$ cat config.mk
export PLATFORM = asap7
export DESIGN_NAME = ex_mem_skid
export DESIGN_NICKNAME = d
export VERILOG_FILES = /design/src/rtl/ex_mem_skid.sv
export SDC_FILE = /design/constraint.sdc
export NUM_CORES = 1
export LEC_CHECK = 0
export ABC_AREA = 1
export BUFFER_PORTS_ARGS = -buffer_cell BUFx2_ASAP7_75t_R
export CAP_MARGIN = 10
export CORE_MARGIN = 2
export CORE_UTILIZATION = 50
export CORNER = BC
export DETAILED_ROUTE_END_ITERATION = 7
export GPL_TIMING_DRIVEN = 0
export HOLD_SLACK_MARGIN = 2.0
export PLACE_DENSITY = 0.81
export SYNTH_ARGS = -nofsm -noshare
export SYNTH_HDL_FRONTEND = slang
export SYNTH_SLANG_ARGS = --single-unit
$ cat constraint.sdc
# times in ps, capacitances in fF
create_clock -name clk -period 300 [get_ports clk]
set_clock_uncertainty 15 [all_clocks]
set_input_delay 0 -clock clk [delete_from_list [all_inputs] [get_ports clk]]
set_output_delay 0 -clock clk [all_outputs]
set_load 2 [all_outputs]
$ cat src/rtl/ex_mem_skid.sv
// EX/MEM pipeline boundary with a 2-entry skid buffer.
// The main register drives the memory stage. The skid register catches one
// entry that arrives while main is stalled. in_ready is registered, so
// out_ready never reaches in_ready through combinational logic.
// Branch resolution (ctl_branch & alu_zero) is evaluated at capture time.
module ex_mem_skid #(
   parameter int DATA_W = 16,
   parameter int REG_AW = 3
) (
   input  logic              clk,
   input  logic              rst,
   input  logic              flush,
   input  logic              in_valid,
   output logic              in_ready,
   input  logic [DATA_W-1:0] alu_result,
   input  logic              alu_zero,
   input  logic [DATA_W-1:0] store_data,
   input  logic [REG_AW-1:0] dest_reg,
   input  logic              ctl_mem_read,
   input  logic              ctl_mem_write,
   input  logic              ctl_reg_write,
   input  logic              ctl_branch,
   output logic              out_valid,
   input  logic              out_ready,
   output logic [DATA_W-1:0] out_result,
   output logic [DATA_W-1:0] out_store_data,
   output logic [REG_AW-1:0] out_dest_reg,
   output logic              out_mem_read,
   output logic              out_mem_write,
   output logic              out_reg_write,
   output logic              out_branch_taken
);

   // Entry layout: {result, store_data, dest_reg, mem_read, mem_write, reg_write, branch_taken}.
   // The four control bits sit at the bottom so a flush can clear them as one slice.
   localparam int ENTRY_W = 2*DATA_W + REG_AW + 4;

   typedef enum logic [1:0] {
      EMPTY = 2'd0,
      ONE   = 2'd1,
      TWO   = 2'd2
   } state_t;

   state_t               state_reg, state_next;
   logic                 in_ready_reg;
   logic [ENTRY_W-1:0]   main_reg;
   logic [ENTRY_W-1:0]   skid_reg;
   logic [ENTRY_W-1:0]   in_entry;
   logic                 accept;
   logic                 drain;
   logic                 load_main_in;
   logic                 load_main_skid;
   logic                 load_skid;

   assign in_entry = {alu_result, store_data, dest_reg,
                      ctl_mem_read, ctl_mem_write, ctl_reg_write,
                      ctl_branch & alu_zero};

   assign accept = in_valid & in_ready_reg;
   assign drain  = out_valid & out_ready;

   // State register plus the registered ready flag, which looks ahead at the next state.
   always_ff @(posedge clk or posedge rst) begin
      if (rst) begin
         state_reg    <= EMPTY;
         in_ready_reg <= 1'b1;
      end else begin
         state_reg    <= state_next;
         in_ready_reg <= (state_next != TWO);
      end
   end

   // Next-state and load-enable decode; flush overrides every other transition.
   always_comb begin
      state_next     = state_reg;
      load_main_in   = 1'b0;
      load_main_skid = 1'b0;
      load_skid      = 1'b0;
      case (state_reg)
         EMPTY: begin
            if (accept) begin
               load_main_in = 1'b1;
               state_next   = ONE;
            end
         end
         ONE: begin
            if (accept && drain) begin
               load_main_in = 1'b1;
            end else if (accept) begin
               load_skid  = 1'b1;
               state_next = TWO;
            end else if (drain) begin
               state_next = EMPTY;
            end
         end
         TWO: begin
            if (drain) begin
               load_main_skid = 1'b1;
               state_next     = ONE;
            end
         end
         default: state_next = EMPTY;
      endcase
      if (flush) begin
         state_next     = EMPTY;
         load_main_in   = 1'b0;
         load_main_skid = 1'b0;
         load_skid      = 1'b0;
      end
   end

   // Entry storage; a flush zeroes control bits but leaves the data fields alone.
   always_ff @(posedge clk or posedge rst) begin
      if (rst) begin
         main_reg <= '0;
         skid_reg <= '0;
      end else if (flush) begin
         main_reg[3:0] <= 4'b0000;
         skid_reg[3:0] <= 4'b0000;
      end else begin
         if (load_main_in) begin
            main_reg <= in_entry;
         end else if (load_main_skid) begin
            main_reg <= skid_reg;
         end
         if (load_skid) begin
            skid_reg <= in_entry;
         end
      end
   end

   assign in_ready         = in_ready_reg;
   assign out_valid        = (state_reg != EMPTY);
   assign out_result       = main_reg[ENTRY_W-1 -: DATA_W];
   assign out_store_data   = main_reg[ENTRY_W-DATA_W-1 -: DATA_W];
   assign out_dest_reg     = main_reg[REG_AW+3 -: REG_AW];
   assign out_mem_read     = main_reg[3];
   assign out_mem_write    = main_reg[2];
   assign out_reg_write    = main_reg[1];
   assign out_branch_taken = main_reg[0];

endmodule

$ cat asap7_excerpts/config.mk
# Excerpt of asap7/config.mk
# A value set with ?= is a default, which the design's own settings replace.
export DONT_USE_CELLS          = *x1p*_ASAP7* *xp*_ASAP7*
export DONT_USE_CELLS          += SDF* ICG*
export IO_PLACER_H             ?= M4
export IO_PLACER_V             ?= M5
export PLACE_DENSITY ?= 0.60
export MIN_ROUTING_LAYER       ?= M2
export MIN_CLK_ROUTING_LAYER   ?= M4
export MAX_ROUTING_LAYER       ?= M7
$ cat asap7_excerpts/tech.lef
# Excerpt of asap7/lef/asap7_tech_1x_201209.lef
LAYER M1
  TYPE ROUTING ;
  DIRECTION VERTICAL ;
  PITCH 0.036 ;
  WIDTH 0.018 ;
END M1
LAYER M2
  TYPE ROUTING ;
  DIRECTION HORIZONTAL ;
  WIDTH 0.018 ;
  PITCH 0.045 0.036 ;
END M2
LAYER M3
  TYPE ROUTING ;
  DIRECTION VERTICAL ;
  PITCH 0.036 ;
  WIDTH 0.018 ;
END M3
LAYER M4
  TYPE ROUTING ;
  DIRECTION HORIZONTAL ;
  PITCH 0.048 ;
  WIDTH 0.024 ;
END M4
LAYER M5
  TYPE ROUTING ;
  DIRECTION VERTICAL ;
  PITCH 0.048 ;
  WIDTH 0.024 ;
END M5
LAYER M6
  TYPE ROUTING ;
  DIRECTION HORIZONTAL ;
  PITCH 0.064 ;
  WIDTH 0.032 ;
END M6
LAYER M7
  TYPE ROUTING ;
  DIRECTION VERTICAL ;
  PITCH 0.064 ;
  WIDTH 0.032 ;
  TYPE ROUTING ;
  DIRECTION VERTICAL ;
END M7
# Excerpt of asap7/lef/asap7sc7p5t_28_R_1x_220121a.lef
SITE asap7sc7p5t
  CLASS CORE ;
  SIZE 0.054 BY 0.270 ;
END asap7sc7p5t
$ cat asap7_excerpts/setRC.tcl
# Excerpt of asap7/setRC.tcl
# Resistance in kohm and capacitance in fF, per um of wire. Final timing uses extracted values instead.
set_layer_rc -layer M2 -resistance 4.62311E-02 -capacitance 1.84542E-01
set_layer_rc -layer M3 -resistance 3.63251E-02 -capacitance 1.53955E-01
set_layer_rc -layer M4 -resistance 2.03083E-02 -capacitance 1.89434E-01
set_layer_rc -layer M5 -resistance 1.93005E-02 -capacitance 1.71593E-01
set_layer_rc -layer M6 -resistance 1.18619E-02 -capacitance 1.76146E-01
set_layer_rc -layer M7 -resistance 1.25311E-02 -capacitance 1.47030E-01
set_wire_rc -signal -resistance 3.23151E-02 -capacitance 1.73323E-01
set_wire_rc -clock -resistance 5.13971E-02 -capacitance 1.44549E-01
$ cat asap7_excerpts/cells.lib
/* Parts of the Liberty data used for synthesis and timing (excerpt, values as in the source).
   Cells: for some kinds of gate, the type with the most total area after synthesis. It also covers
   part of the worst setup path after layout. Some of that path's arcs have their delay table, with
   only the index points near the path's slews and loads. Units and nominal conditions, the same in
   each file, are given once. Everything else is left out. */
/* asap7/lib/NLDM/asap7sc7p5t_INVBUF_RVT_FF_nldm_220122.lib.gz */
library (asap7sc7p5t_INVBUF_RVT_FF_nldm_211120) {
  delay_model : table_lookup;
  capacitive_load_unit (1,ff);
  leakage_power_unit : "1pW";
  time_unit : "1ps";
  voltage_unit : "1V";
  nom_temperature : 0;
  nom_voltage : 0.77;
  operating_conditions (PVT_0P77V_0C) {
    process : 1;
    temperature : 0;
    voltage : 0.77;
  }
  lu_table_template (delay_template_7x7_x1) {
    variable_1 : input_net_transition;
    variable_2 : total_output_net_capacitance;
  }
  cell (BUFx2_ASAP7_75t_R) {
    area : 0.0729;
    pin (Y) {
      direction : output;
      function : "A";
      max_capacitance : 92.16;
      timing () {
        related_pin : "A";
        timing_sense : positive_unate;
        timing_type : combinational;
        cell_fall (delay_template_7x7_x1) {
          index_1 ("10, 20");
          index_2 ("1.44, 2.88, 5.76");
          values ( \
            "15.033, 17.2451, 21.0313", \
            "18.1586, 20.3794, 24.1683" \
          );
        }
      }
    }
    pin (A) {
      direction : input;
      capacitance : 0.577042;
      rise_capacitance : 0.577042;
      fall_capacitance : 0.576706;
    }
  }
}
/* asap7/lib/NLDM/asap7sc7p5t_OA_RVT_FF_nldm_211120.lib.gz */
library (asap7sc7p5t_OA_RVT_FF_nldm_211120) {
  lu_table_template (delay_template_7x7_x1) {
    variable_1 : input_net_transition;
    variable_2 : total_output_net_capacitance;
  }
  cell (OAI21x1_ASAP7_75t_R) {
    area : 0.11664;
    leakage_power () {
      value : 91.5746;
    }
    pin (Y) {
      direction : output;
      function : "(!A1 * !A2) + (!B)";
      max_capacitance : 46.08;
      timing () {
        related_pin : "A1";
        timing_sense : negative_unate;
        timing_type : combinational;
        cell_rise (delay_template_7x7_x1) {
          index_1 ("5, 10, 20, 40, 80");
          index_2 ("0.72, 1.44, 2.88, 5.76, 11.52");
          values ( \
            "7.6241, 9.54004, 13.247, 20.5936, 35.1885", \
            "9.12952, 11.0154, 14.7337, 22.0504, 36.7651", \
            "11.6419, 13.9745, 17.9575, 25.3339, 39.8842", \
            "15.0582, 18.0923, 23.2044, 31.831, 46.4458", \
            "19.9028, 23.8258, 30.5066, 41.588, 58.9753" \
          );
        }
      }
    }
    pin (A1) {
      direction : input;
      capacitance : 1.23921;
      rise_capacitance : 1.23921;
      fall_capacitance : 1.22492;
    }
    pin (A2) {
      direction : input;
      capacitance : 1.07892;
      rise_capacitance : 1.07761;
      fall_capacitance : 1.07892;
    }
    pin (B) {
      direction : input;
      capacitance : 1.37889;
      rise_capacitance : 1.37827;
      fall_capacitance : 1.37889;
    }
  }
}
/* asap7/lib/NLDM/asap7sc7p5t_SIMPLE_RVT_FF_nldm_211120.lib.gz */
library (asap7sc7p5t_SIMPLE_RVT_FF_nldm_250407) {
  lu_table_template (delay_template_7x7) {
    variable_1 : input_net_transition;
    variable_2 : total_output_net_capacitance;
  }
  cell (NAND2x2_ASAP7_75t_R) {
    area : 0.1458;
    pin (Y) {
      direction : output;
      function : "(!A) + (!B)";
      max_capacitance : 92.16;
      timing () {
        related_pin : "A";
        timing_sense : negative_unate;
        timing_type : combinational;
        cell_rise (delay_template_7x7) {
          index_1 ("20, 40, 80");
          index_2 ("5.76, 11.52, 23.04");
          values ( \
            "18.7669, 26.515, 41.8539", \
            "24.8643, 33.517, 48.88", \
            "33.5988, 44.9362, 62.9085" \
          );
        }
      }
    }
    pin (A) {
      direction : input;
      capacitance : 2.09909;
      rise_capacitance : 2.09909;
      fall_capacitance : 2.03619;
    }
    pin (B) {
      direction : input;
      capacitance : 2.22176;
      rise_capacitance : 2.21795;
      fall_capacitance : 2.22176;
    }
  }
  cell (NOR2x1_ASAP7_75t_R) {
    area : 0.08748;
    cell_leakage_power : 45.8729;
    leakage_power () {
      value : 45.8729;
    }
    pin (Y) {
      direction : output;
      function : "(!A * !B)";
      max_capacitance : 46.08;
      timing () {
        related_pin : "B";
        timing_sense : negative_unate;
        timing_type : combinational;
        cell_fall (delay_template_7x7) {
          index_1 ("20, 40");
          index_2 ("0.72, 1.44");
          values ( \
            "8.81029, 11.4265", \
            "11.1162, 14.5169" \
          );
        }
      }
    }
    pin (A) {
      direction : input;
      capacitance : 1.08944;
      rise_capacitance : 1.05275;
      fall_capacitance : 1.08944;
    }
    pin (B) {
      direction : input;
      capacitance : 1.10419;
      rise_capacitance : 1.10419;
      fall_capacitance : 1.10223;
    }
  }
}
/* asap7/lib/NLDM/asap7sc7p5t_SEQ_RVT_FF_nldm_220123.lib */
library (asap7sc7p5t_SEQ_RVT_FF_nldm_220123) {
  cell (DFFASRHQNx1_ASAP7_75t_R) {
    area : 0.37908;
    leakage_power () {
      value : 190.671;
    }
    pin (QN) {
      direction : output;
      function : "IQN";
      max_capacitance : 46.08;
    }
    pin (CLK) {
      direction : input;
      capacitance : 0.503152;
      rise_capacitance : 0.503152;
      fall_capacitance : 0.502958;
    }
    pin (D) {
      direction : input;
      capacitance : 0.623429;
      rise_capacitance : 0.623429;
      fall_capacitance : 0.620511;
    }
    pin (RESETN) {
      direction : input;
      capacitance : 0.802909;
      rise_capacitance : 0.802909;
      fall_capacitance : 0.800303;
    }
    pin (SETN) {
      direction : input;
      capacitance : 1.16446;
      rise_capacitance : 1.16211;
      fall_capacitance : 1.16446;
    }
    ff (IQN,IQNN) {
      clear : "!SETN";
      clocked_on : "CLK";
      next_state : "!D";
      preset : "!RESETN";
    }
  }
}
======== Word level (Yosys, flattened, before mapping) ========
Cells that the tools add are included.
storage, ports and cells
  output and inout bits ................... 41
  bits of input ports ..................... 45
  register bits ........................... 81
  word-level logic and storage cells ...... 43
cells by class
  bitwise logic cells ..................... 4
  reductions and logical operators ........ 8
  mux-type cells .......................... 22
  equal/unequal tests ..................... 3
operator list
  cell                  number
  $mux W39              2
  $mux W2               6
  $mux W4               3
  $mux W1               9
  $pmux W2 S3           1
  $reduce_bool A2 Y1    3
  $reduce_and A2 Y1     2
  $and A1 B1 Y1         3
  $reduce_bool A3 Y1    1
  $eq A2 B1 Y1 const B  1
  $eq A2 B2 Y1 const B  1
  $logic_not A2 Y1      1
  $ne A2 B2 Y1 const B  1
  $pmux W1 S2           1
  $logic_and A1 B1 Y1   1
  $not A1 Y1            1

======== Longest topological paths before layout ========
  depth after elaboration ................. 8
  mapped depth ............................ 9
  depth with buffers taken out ............ 6

======== Worst setup path after synthesis ========
No wires, ideal clock.
  path kind ............................... register -> register
  start ................................... register state_reg[0]
  end ..................................... register main_reg[10]
  setup slack ............................. 91.7 ps
  period minus slack after synthesis ...... 208.3 ps
  library setup time ...................... 15.0 ps
  arrival time ............................ 178.2 ps
  data required time ...................... 270.0 ps
  path buffers ............................ 2
  stages on the path, launching flop included .. 8
  path through ............................ DFFASRHQNx1 > OAI21x1 > NOR2x2 > NOR2x1 > BUFx6f > BUFx6f > NAND2x1 > OAI21x1
on the way
  longest elaborated chain between the ends .. 8
  elaborated cells on any way between the ends .. 15
  classes of those cells .................. eq/ne (2); mux (7); bitwise (1); reduce/logical (5)
ends and longest elaborated chain
  element                              line  text
  from (decl)                          44    state_t state_reg, state_next;
  from (signal assigned)               68    state_reg <= state_next;
  $reduce_bool A2 Y1                   133   assign out_valid = (state_reg != EMPTY);
  $and A1 B1 Y1                        60    assign drain = out_valid & out_ready;
  $logic_and A1 B1 Y1                  87    if (accept && drain) begin
  $mux W1                              87
  $pmux W1 S2                          79    case (state_reg)
  $mux W1                              104   if (flush) begin
  $reduce_bool A2 Y1 (no source line)  -
  $reduce_and A2 Y1 (no source line)   -
  to (signal assigned)                 122   main_reg <= in_entry;
  to (signal assigned)                 124   main_reg <= skid_reg;
  to (decl)                            46    logic [ENTRY_W-1:0] main_reg;
Parallel ways exist; a longest one is shown, timed or not.
A chain may end at the register's enable or synchronous reset.

======== Worst setup path in the final report ========
  start ................................... register state_reg[0]
  end ..................................... register main_reg[4]
Same word-level chain as after synthesis.

======== The excerpt's cells in the synthesized netlist ========
cells by type
  library cell                   number  area of all instances (um^2)
  DFFASRHQNx1                    81      30.705
  NOR2x1                         77      6.736
  OAI21x1                        40      4.666
  BUFx2                          7       0.510
  NAND2x2                        1       0.146
  types not in the excerpt (18)  216     19.246
  all cells                      422     62.009

======== Slew, load and delay along the final worst setup path ========
Extracted parasitics: loads include the wires, and delays are computed at the effective capacitance, not at the whole load.
start of the path
  path kind ............................... register -> register
  launch clock arrival .................... 46.2 ps
arcs
  library cell  arc        transitions   wire delay to the input (ps)  input slew (ps)  fanout  load capacitance (fF)  cell delay (ps)
  DFFASRHQNx1   CLK to QN  rise to fall  0.0                           16.7             5       5.47                   58.4
  OAI21x1       A1 to Y    fall to rise  0.9                           40.8             7       11.37                  45.9
  INVx5         A to Y     rise to fall  0.9                           75.6             6       8.57                   16.9
  NAND2x2       A to Y     fall to rise  0.5                           24.5             8       12.73                  28.9
  BUFx6f        A to Y     rise to rise  2.2                           47.1             10      13.42                  23.8
  NOR2x1        B to Y     rise to fall  4.0                           22.5             1       0.84                   9.5
  BUFx2         A to Y     fall to fall  0.1                           10.2             1       1.50                   15.1
  OAI21x1       A1 to Y    fall to rise  0.2                           7.2              1       0.63                   8.1
  BUFx2         A to Y     rise to rise  0.0                           10.0             1       0.68                   13.1
at the end point
  arrival time ............................ 274.7 ps
  data required time ...................... 317.8 ps
  setup slack ............................. 43.1 ps

==> impl_metrics.csv <==
group,metric,value,unit
logic_synthesis,ys_ff_latch,81,
critical_path,reg2regPathDepth,8,
sta,setup_tns,0,ps
logic_synthesis,yosysSeqAreaShare,49.5,%
power_and_ir_drop,seq_power_share,42.2,%
power_and_ir_drop,p_switching,431,uW
logic_synthesis,synth_largest_area_cell,"DFFASRHQNx1",
sta,maxSlewHeadroom,76.4,%
power_and_ir_drop,p_int,873,uW
die,dieArea,229,sq um
critical_path,crit_family,"buffers and inverters",
critical_path,worstPathBufferInverterCount,4,
clock_network,clockBufferDepth,2,
placement,globalplace.congestion,0.561,
clock_network,htreeDepth,3,
power_and_ir_drop,pwr-share-clk,18.9,%
critical_path,startpoint,"state_reg[0]",
detailed_routing,via_count,5539,
detailed_routing,wl_m2,522,microns
clock_network,clkTransAtPathRegs,17,ps
detailed_routing,vias_per_cell,5.79,
power_and_ir_drop,cellLeakagePower,48.6,nW
critical_path,crit_end,"main_reg[4]",
clock_network,insertion_delay,46,ps
critical_path,arrival,275,ps
detailed_routing,dr_wl_m3,872,microns
die,io_pins,86,
critical_path,path_cells,"OAI21x1 -> INVx5 -> NAND2x2 -> BUFx6f -> NOR2x1 -> BUFx2 -> OAI21x1 -> BUFx2",
job,cap_viol_max_count,0,
clock_network,post_cts.repair.setup_buffers,0,
layout,layout_common_cells,"BUFx2 (369), DFFASRHQNx1 (81), TIEHIx1 (81)",
detailed_routing,drc,0,
hold_path,hold_path.class,"input pin to register",
die,floorplan.die.height,15.1,microns
detailed_routing,ant_nets,0,
power_and_ir_drop,power_density,13600,nW/um^2
clock_network,cts-root-buf,"BUFx4",
global_routing,grt_max_degree,40,
global_routing,grt-ovfl-total,0,
die,die_w,15.1,microns
die,rows,40,
critical_path,critPathMaxStageDelay,58,ps
clock_network,numCtsBuffers,9,
layout,drive_gt1_share,50.7,%
logic_synthesis,synth.distinct_cells,23,
outcome,outcome,"complete, no violations",
sta,hold_violations,0,
critical_path,crit_fanout,10,
layout,insertedDiodeCount,0,
placement,numPortBuffers,84,
detailed_routing,wirelength,1.62,mm
logic_synthesis,yosys_warnings,1,
logic_synthesis,synth_area_leaders,"DFFASRHQNx1 (50%), NOR2x1 (11%), OAI21x1 (7.5%)",
sta,rsz0062_at_grt,"no",
die,initial_core_util,51.9,%
clock_network,cts_tree,"built",
power_and_ir_drop,ir_worst_vdd,8470,uV
global_routing,grt_usage,7.69,%
critical_path,r2r_start,"state_reg[0]",
sta,period_share,85.6,%
layout,final_nets,919,
detailed_routing,top_layer_used,"M5",
layout,syn2layout_area_growth,55.1,%
critical_path,path_depth,8,
critical_path,crit_path_end_kind,"register",
power_and_ir_drop,switching_share,33.1,%
logic_synthesis,syn_inst,422,
critical_path,r2r_end,"main_reg[4]",
critical_path,cp.required,318,ps
layout,layout_commonest_cell,"BUFx2",
detailed_routing,drtPass1Iterations,3,
critical_path,r2r_slack,43,ps
global_routing,grt_first_pass_wirelength,2.31,mm
sta,worstMarginPinSlew,75.6,ps
detailed_routing,wl_m4,145,microns
sta,maxSlewViolCount,0,
detailed_routing,avgRoutedWirePerCell,1.69,microns
critical_path,critPathKind,"register to register",
sta,setup-violations-final,0,
logic_synthesis,synth_area,62.0,sq um
placement,place.detailed.hpwl,956,microns
logic_synthesis,syn_avg_cell_area,0.147,sq um
critical_path,crit_slowest_cell,"DFFASRHQNx1",
logic_synthesis,yosysTopAreaCellShare,49.5,%
global_routing,grt_pass1_vias,4754,
detailed_routing,drt_iter0_markers,100,
die,design.core.area,120,sq um
critical_path,start_kind,"register",
layout,final_core_util,80.4,%
power_and_ir_drop,comb_power_share,38.9,%
sta,layout_min_cycle_time,257,ps
sta,fmax,3.89,GHz
clock_network,clock_sinks,81,
hold_path,hold_start,"out_ready",
## through the flow
stage	setup slack, ps	cells	cell area (sq um)	hold slack, ps	power, mW
after floorplan	72.3	502	65.5	-12.1	0.845
after global placement	5.39	666	74.0	1.82	0.933
after detailed placement	73.3	668	74.6	-4.09	0.940
after CTS	48.2	822	86.3	-48.8	1.24
after global routing	35.0	957	96.2	4.66	1.34
final	43.1	957	96.2	4.67	1.30
## power groups by stage
stage               Sequential, mW  Combinational (mW)  Clock [mW]
finish                       0.550               0.508       0.246
global route                 0.555               0.531       0.260
CTS                          0.548               0.451       0.246
detailed placement           0.557               0.383           0
global placement             0.558               0.375           0
floorplan                    0.553               0.292           0
## cells by family after synthesis
kind of cell	count (synthesis)	synth area share (%)
and+or+nand+nor	148	22.8
AOI/OAI and AO/OA	119	19.5
DFF	81	49.5
buffers and inverters	73	8.04
other	1	0.0705
## cell usage after synthesis
| cell type | count |
|---|---|
| AND2x2 | 1 |
| BUFx2 | 7 |
| BUFx3 | 3 |
| OAI21x1 | 40 |
| INVx2 | 1 |
| NOR3x1 | 2 |
| INVx1 | 46 |
| AO21x1 | 42 |
| OA21x2 | 37 |
| NAND3x1 | 10 |
| NOR2x2 | 1 |
| TIEHIx1 | 1 |
| NAND2x2 | 1 |
| BUFx6f | 11 |
| NOR2x1 | 77 |
| AND3x1 | 4 |
| INVx5 | 1 |
| BUFx4f | 3 |
| NAND2x1 | 50 |
| INVx4 | 1 |
| NAND3x2 | 1 |
| DFFASRHQNx1 | 81 |
| AND3x2 | 1 |
## repair_timing
| action | in CTS | in global routing |
|---|---|---|
| resized for setup | 0 | 0 |
| setup endpoints to repair | 0 | 0 |
| endpoints found under the hold margin | 162 | 55 |
| hold buffers | 140 | 135 |
## final cells by class
| cell class | instances | area (sq um) |
|---|---|---|
| Tap cell | 80 | 2.33 |
| Timing Repair Buffer | 361 | 26.8 |
| Clock buffer | 14 | 1.49 |
| Multi-Input combinational cell | 267 | 26.3 |
| Inverter | 49 | 2.27 |
| Tie cell | 81 | 3.54 |
| Fill cell | 543 | 23.4 |
| Sequential cell | 81 | 30.7 |
| Buffer | 24 | 2.73 |
## worst min-delay path by stage
stage | to | depth (start not counted)
detailed placement | main_reg[26] | 2
global placement | skid_reg[14] | 2
finish | state_reg[1] | 6
CTS | main_reg[26] | 3
floorplan | skid_reg[10] | 1
global route | state_reg[1] | 6
## per-layer routing
metal / vias to the layer above / global-route usage (%)
M7: - / 0
M4: 66 / 2.23
M6: 0 / 0
M3: 353 / 16.9
M2: 2968 / 15.3
M1: 2152 / -
M5: 0 / 2.84
## worst min-delay path, cell delays in order
cell    delay, ps
BUFx2          10
BUFx2          11
BUFx2          15
BUFx2          14
INVx1           8
AO21x1         19
No activity file was read; power rests on OpenSTA's default activity.
